===== config.mk =====
export PLATFORM = ihp-sg13g2
export DESIGN_NAME = spi_master_ms
export DESIGN_NICKNAME = d
export VERILOG_FILES = /design/src/rtl/spi_master_ms.sv
export SDC_FILE = /design/constraint.sdc
export NUM_CORES = 1
export LEC_CHECK = 0
export BUFFER_PORTS_ARGS = -buffer_cell sg13g2_buf_2
export CAP_MARGIN = 20
export CORE_UTILIZATION = 53
export DETAILED_ROUTE_END_ITERATION = 7
export PLACE_DENSITY = 0.74
export SETUP_SLACK_MARGIN = 0.3
export SLEW_MARGIN = 5
export SYNTH_ARGS = -nofsm -noshare
export SYNTH_HDL_FRONTEND = slang
export SYNTH_SLANG_ARGS = --single-unit

===== constraint.sdc =====
create_clock -name clock -period 1.51 [get_ports clock]
set_input_delay 0.151 -clock clock [delete_from_list [all_inputs] [get_ports clock]]
set_output_delay 0.151 -clock clock [all_outputs]
set_load 0.1 [all_outputs]

===== src/rtl/spi_master_ms.sv =====
// spi_master_ms: multi-slave SPI master covering all four SPI modes,
// selectable bit order, programmable SCLK rate and back-to-back words
// with the slave select held low between them.
module spi_master_ms #(
    parameter int SLAVES  = 4,
    parameter int D_WIDTH = 8,
    parameter int ADDR_W  = 2
) (
    input  logic               clock,
    input  logic               reset_n,
    input  logic               enable,
    input  logic               cpol,
    input  logic               cpha,
    input  logic               lsb_first,
    input  logic               cont,
    input  logic [7:0]         clk_div,
    input  logic [ADDR_W-1:0]  addr,
    input  logic [D_WIDTH-1:0] tx_data,
    input  logic               miso,
    output logic               sclk,
    output logic               mosi,
    output logic [SLAVES-1:0]  ss_n,
    output logic               busy,
    output logic [D_WIDTH-1:0] rx_data,
    output logic               rx_valid,
    output logic               tx_load,
    output logic               addr_err
);
    localparam int BW = $clog2(D_WIDTH);
    localparam int EW = BW + 1;
    localparam logic [EW-1:0]     LAST_EDGE = EW'(2 * D_WIDTH - 1);
    localparam logic [BW-1:0]     LAST_BIT  = BW'(D_WIDTH - 1);
    localparam logic [ADDR_W:0]   NSLV      = SLAVES[ADDR_W:0];

    typedef enum logic [1:0] {IDLE, SHIFT, HOLD} state_t;

    state_t             state;
    logic               cpol_q, cpha_q, lsb_q;
    logic [7:0]         div_q, half_cnt;
    logic [EW-1:0]      edge_cnt;
    logic [D_WIDTH-1:0] tx_q, rx_sr, rx_next;
    logic [BW-1:0]      bit_idx, nxt_idx;
    logic               leading, half_done, last_edge, sample_now;

    // Word position of the i-th bit on the wire for the chosen bit order.
    function automatic logic [BW-1:0] bit_pos(input logic [BW-1:0] idx, input logic lsb);
        return lsb ? idx : LAST_BIT - idx;
    endfunction

    // Edge bookkeeping: edge_cnt counts SCLK edges within the current word,
    // even counts are leading edges, edge_cnt/2 is the bit on the wire.
    always_comb begin
        bit_idx    = edge_cnt[EW-1:1];
        nxt_idx    = bit_idx + 1'b1;
        leading    = ~edge_cnt[0];
        half_done  = (half_cnt == div_q - 8'd1);
        last_edge  = (edge_cnt == LAST_EDGE);
        sample_now = half_done & (leading ^ cpha_q);
        rx_next    = rx_sr;
        rx_next[bit_pos(bit_idx, lsb_q)] = miso;
    end

    // Transfer FSM with registered SPI pins and status pulses.
    always_ff @(posedge clock or negedge reset_n) begin
        if (!reset_n) begin
            state    <= IDLE;
            sclk     <= 1'b0;
            mosi     <= 1'b0;
            ss_n     <= '1;
            busy     <= 1'b0;
            rx_data  <= '0;
            rx_valid <= 1'b0;
            tx_load  <= 1'b0;
            addr_err <= 1'b0;
            cpol_q   <= 1'b0;
            cpha_q   <= 1'b0;
            lsb_q    <= 1'b0;
            div_q    <= '0;
            half_cnt <= '0;
            edge_cnt <= '0;
            tx_q     <= '0;
            rx_sr    <= '0;
        end else begin
            rx_valid <= 1'b0;
            tx_load  <= 1'b0;
            addr_err <= 1'b0;
            case (state)
                IDLE: begin
                    sclk     <= cpol;
                    mosi     <= 1'b0;
                    ss_n     <= '1;
                    busy     <= 1'b0;
                    half_cnt <= '0;
                    edge_cnt <= '0;
                    if (enable) begin
                        if ({1'b0, addr} < NSLV) begin
                            state   <= SHIFT;
                            cpol_q  <= cpol;
                            cpha_q  <= cpha;
                            lsb_q   <= lsb_first;
                            div_q   <= (clk_div == 8'd0) ? 8'd1 : clk_div;
                            tx_q    <= tx_data;
                            tx_load <= 1'b1;
                            ss_n    <= ~(SLAVES'(1) << addr);
                            busy    <= 1'b1;
                            mosi    <= cpha ? 1'b0
                                            : (lsb_first ? tx_data[0] : tx_data[D_WIDTH-1]);
                        end else begin
                            addr_err <= 1'b1;
                        end
                    end
                end
                SHIFT: begin
                    if (!half_done) begin
                        half_cnt <= half_cnt + 8'd1;
                    end else begin
                        half_cnt <= '0;
                        sclk     <= ~sclk;
                        if (sample_now) begin
                            rx_sr <= rx_next;
                            if (bit_idx == LAST_BIT) begin
                                rx_data  <= rx_next;
                                rx_valid <= 1'b1;
                            end
                        end
                        if (leading && cpha_q)
                            mosi <= tx_q[bit_pos(bit_idx, lsb_q)];
                        if (last_edge) begin
                            edge_cnt <= '0;
                            sclk     <= cpol_q;
                            if (cont) begin
                                tx_q    <= tx_data;
                                tx_load <= 1'b1;
                                if (!cpha_q)
                                    mosi <= lsb_q ? tx_data[0] : tx_data[D_WIDTH-1];
                            end else begin
                                state <= HOLD;
                            end
                        end else begin
                            edge_cnt <= edge_cnt + 1'b1;
                            if (!leading && !cpha_q)
                                mosi <= tx_q[bit_pos(nxt_idx, lsb_q)];
                        end
                    end
                end
                HOLD: begin
                    if (half_done) begin
                        state    <= IDLE;
                        ss_n     <= '1;
                        busy     <= 1'b0;
                        mosi     <= 1'b0;
                        half_cnt <= '0;
                    end else begin
                        half_cnt <= half_cnt + 8'd1;
                    end
                end
                default: state <= IDLE;
            endcase
        end
    end
endmodule


---- Yosys cells after proc, flatten, opt, wreduce, memory -nomap -nowiden ----
Index checks and enable logic that the tools add are counted.
storage, ports and cells
  bits in registers ....................... 58
  output and inout port bits .............. 18
  word-level logic and storage cells ...... 115
operators by class
  add/subtract/negate cells ............... 6
  $lt $le $gt $ge ......................... 3
  equality and inequality tests ........... 11
  shifts and indexed selects .............. 1
  muxes and demuxes ....................... 54
  bitwise gates (word level) .............. 5
  reduce and logical (&&, ||, !) cells .... 19
operators by type and width
  kind                                                        count
  2-to-1 mux 8 bit                                            6
  case mux 8 bit (2 select lines)                             2
  2-to-1 mux 1 bit                                            24
  2-to-1 mux 4 bit                                            4
  case mux 4 bit (2 select lines)                             2
  inequality test 2 bit, second input constant                6
  2-to-1 mux 2 bit                                            5
  AND reduction 5 bit                                         2
  adder 8 x 1 -> 8 bit, second input constant                 1
  bitwise mux 8 bit                                           1
  == test 8 bit                                               1
  zero test 8 bit                                             1
  less-than comparator 3 x 4 -> 1 bit, second input constant  2
  subtractor 8 x 1 -> 8 bit, second input constant            1
  binary-select mux 1 bit (select 3 bit)                      2
  2-to-1 mux 3 bit                                            2
  case mux 1 bit (2 select lines)                             3
  case mux 2 bit (3 select lines)                             1
  AND reduction 2 bit                                         3
  AND reduction 3 bit                                         2
  nonzero test 2 bit                                          3
  subtractor 3 bit, first input constant                      2
  adder 4 x 1 -> 4 bit, second input constant                 1
  == test 4 bit, second input constant                        1
  other kinds (18)                                            21

---- Logic depth before layout (Yosys ltp) ----
  word-level depth ........................ 10
  gate-level depth with buffers ........... 10
  gate-level depth less buffers ........... 7

---- Worst setup path after synthesis ----
OpenSTA, ideal clock, no wires.
  path kind ............................... flip-flop to flip-flop
  start point ............................. reg div_q[1]
  end point ............................... reg rx_data[0]
  setup time .............................. 0.126 ns
  data arrival time ....................... 1.506 ns
  required time ........................... 1.384 ns
  slack ................................... -0.122 ns
  cell stages (with the launch flop) ...... 10
  buffers on the path ..................... 2
  clock period less this slack ............ 1.632 ns
  cell sequence ........................... dfrbpq_1 -> nor4_2 -> nand2_1 -> mux2_1 -> nand3_1 -> buf_1 -> nor4_2 -> and3_1 -> buf_8 -> mux2_1
on the way
  longest elaborated chain between the ends .. 4
RTL lines
  item                             line  source
  start, declared                  39    logic [7:0] div_q, half_cnt;
  start signal, assigned           101   div_q <= (clk_div == 8'd0) ? 8'd1 : clk_div;
  subtractor 8 x 1 -> 8 bit *      56    half_done = (half_cnt == div_q - 8'd1);
  == test 8 bit *                  56
  bitwise AND 1 bit                58    sample_now = half_done & (leading ^ cpha_q);
  AND reduction 4 bit (no line) *  -
  end signal, assigned             122   rx_data <= rx_next;
  end, declared                    24    output logic [D_WIDTH-1:0] rx_data,
Mark *: on every way between the ends. The rest lies on a longest branch, timed or not.
A chain may end at the register's enable or synchronous reset.

---- Worst setup path after layout ----
  start point ............................. reg div_q[3]
  end point ............................... reg rx_data[3]
The elaborated chain is that of the path after synthesis.

==> results.json <==
{
  "status": "finished with violations",
  "violations": "max-fanout violations, negative setup slack",
  "num_rows": 28,
  "first_pass_iters": 4,
  "grt_pass1_vias": 3281,
  "syn_area_um2": 6410,
  "timing.slew.headroom": 0.886,
  "drt-metal2-wl_mm": 7.09,
  "startpoint_type": "register",
  "drtAntennaViolNets": 0,
  "routed_wl_mm": 12.9,
  "finalClockSkew_ps": 6.86,
  "die_h_um": 145,
  "numPortBuffers": 42,
  "fin_crit_sh": 1.12,
  "tightest_slew_ps": 286,
  "leakagePower_nw": 273,
  "yosys.area.top_type": "dfrbpq_1",
  "fin_ws_ps": -187,
  "start_util": 0.554,
  "synth.avg_cell_area_um2": 16.0,
  "placed_area_um2": 7060,
  "crit_arrival_ps": 1910,
  "synth_area_leaders": "dfrbpq_1 44%, mux2_1 14%, o21ai_1 5.1%",
  "first_iter_violations": 267,
  "antenna_cells": 0,
  "final_layout_size_suffix_gt1_frac": 0.206,
  "h-tree-depth": 4,
  "reg2reg_depth": 9,
  "path_clk_slew_ps": 30,
  "ys.flop_type": "dfrbpq_1",
  "numCtsBuffers": 17,
  "grt_max_degree": 17,
  "cp_max_fo": 4,
  "ys_ff_latch": 58,
  "grt_first_pass_wirelength_mm": 20.4,
  "metal3WireLength_mm": 5.19,
  "fmax_ghz": 0.589,
  "core_um2": 11600,
  "nWellTaps": 0,
  "final_area_um2": 8290,
  "die_area_um2": 21000,
  "drv_fanout": 1,
  "cts_tree": "built",
  "drv_slew": 0,
  "antenna_found_initial": 0,
  "cp.required_ps": 1730,
  "maxCapViolCount": 0,
  "yosys.area_share.xor_xnor": 0.0272,
  "grtUsageTotal": 0.0836,
  "p_per_area_nw_per_um2": 726,
  "hold_path_depth": 2,
  "drcViolationCount": 0,
  "synth-simple-area-share": 0.196,
  "synth_nets": 426,
  "num_vias": 3297,
  "finalNetCount": 551,
  "synth_top_area_frac": 0.443,
  "yosysSeqAreaShare": 0.443,
  "grt_overflow": 0,
  "area_growth_pct": 29.2,
  "finalHoldViolCount": 0,
  "vias_per_cell": 6.13,
  "clk_path_buf_depth": 2,
  "place.gp.congestion": 0.474,
  "synth_compound_area_frac": 0.141,
  "hold_class": "primary input to register",
  "yosysMostFrequentCell": "dfrbpq_1",
  "wl_metal4_um": 556,
  "pin_count": 44,
  "setup_viol": 45,
  "period_minus_slack_ps": 1700,
  "synthCells": 400,
  "vdd_drop_max_mv": 8.96,
  "critPathCaptureType": "register",
  "clockRootBuffer": "buf_4",
  "yosysWarnings": 1,
  "hold_slack_ps": 24.7,
  "rsz0062_at_grt": "yes",
  "synth_cell_types": 31,
  "synth_mux_area_frac": 0.136,
  "synth_comb_area_leader": "simple AND/OR/NAND/NOR gates",
  "path_class": "register to register",
  "wl_per_cell_um": 23.9,
  "post-dp-hpwl_mm": 9.02,
  "insertion_delay_ps": 330,
  "yosys-top-cells-count": "58 x dfrbpq_1, 48 x mux2_1, 36 x o21ai_1",
  "cts.sinks": 58,
  "fp.dieW_um": 145
}
cell usage in the layout (no fill, tap or decap), types with 13 or more instances in the layout:
cell / count
dlygate4sd3_1: 17
nor2_1: 31
nor3_1: 18
buf_2: 52
a22oi_1: 13
nor2b_1: 13
inv_1: 27
buf_8: 27
o21ai_1: 36
nand2_1: 20
buf_1: 60
mux2_1: 47
a21oi_1: 18
dfrbpq_1: 56
cell families (layout without fill, tap and decap cells):
family                 after synthesis  in the layout
AO/OA/AOI/OAI                       88             88
AND/OR/NAND/NOR                    142            142
other                                1              1
multiplexers                        48             48
XOR/XNOR                            12             12
flip-flops                          58             58
buffers and inverters               51            189
path summary, 6_finish.rpt:
kind	slack (ps)	end	startpoint
max in group asynchronous	600	rx_data[7]	reset_n
worst max-delay path	-190	rx_data[3]	div_q[3]
worst min register to register	310	sclk	sclk
worst max register to register	-190	rx_data[3]	div_q[3]
worst min-delay path	20	div_q[4]	clk_div[4]
min in group asynchronous	390	tx_q[0]	reset_n
critical path, cell delays in order, from the launching register on:
cell      delay (ps)
dfrbpq_2         190
nor4_2           150
buf_2            150
xor2_1           150
a21oi_1           90
mux2_2           170
nor4_2           180
and3_2           250
buf_8            100
mux2_1           150
layer usage:
| layer | GRT usage | share of wire | vias up |
|---|---|---|---|
| Metal3 | 0.124 | 0.40 | 85 |
| Metal5 | 0 | 0.0023 | - |
| Metal4 | 0 | 0.043 | 2 |
| Metal2 | 0.223 | 0.55 | 1500 |
| Metal1 | - | - | 1710 |
report_power, final:
group,switching [mW],total [mW],internal [mW]
Combinational,0.981,1.82,0.840
Clock,0.483,1.36,0.876
Sequential,0.229,2.84,2.61
Total,1.69,6.02,4.33
sequential cells by signal (all words and copies together), names as in the netlist, 2 cells and up:
| signal | cells |
|---|---|
| div_q | 8 |
| edge_cnt | 4 |
| half_cnt | 8 |
| rx_data | 8 |
| rx_sr | 8 |
| ss_n | 4 |
| state | 2 |
| tx_q | 8 |
final cells by class:
cell class	count	area, um^2
Multi-Input combinational cell	290	3320
Clock buffer	26	457
Fill cell	522	3300
Inverter	22	122
Timing Repair Buffer	135	1500
Sequential cell	58	2840
Clock inverter	6	32.7
Tie cell	1	7.26
repair_timing:
item	CTS	global route
endpoints found under the setup margin	47	56
setup buffers	10	4
endpoints found under the hold margin	6	11
hold buffers	6	11
pin swaps	11	3
resized for setup	40	10
metrics by stage:
| step | TNS [ps] | util | power (mW) | std cells | setup slack [ps] |
|---|---|---|---|---|---|
| 2_1_floorplan | -799 | - | 4.07 | 400 | -99.9 |
| 3_3_place_gp | -677 | 0.609 | 4.41 | 475 | -68.5 |
| 3_5_place_dp | -3670 | 0.609 | 4.46 | 475 | -224 |
| 4_1_cts | -2000 | 0.693 | 5.93 | 523 | -129 |
| 5_1_grt | -7830 | 0.715 | 6.34 | 538 | -257 |
| 6_report | -4450 | 0.715 | 6.02 | 538 | -187 |
(Power assumes the default switching activity.)
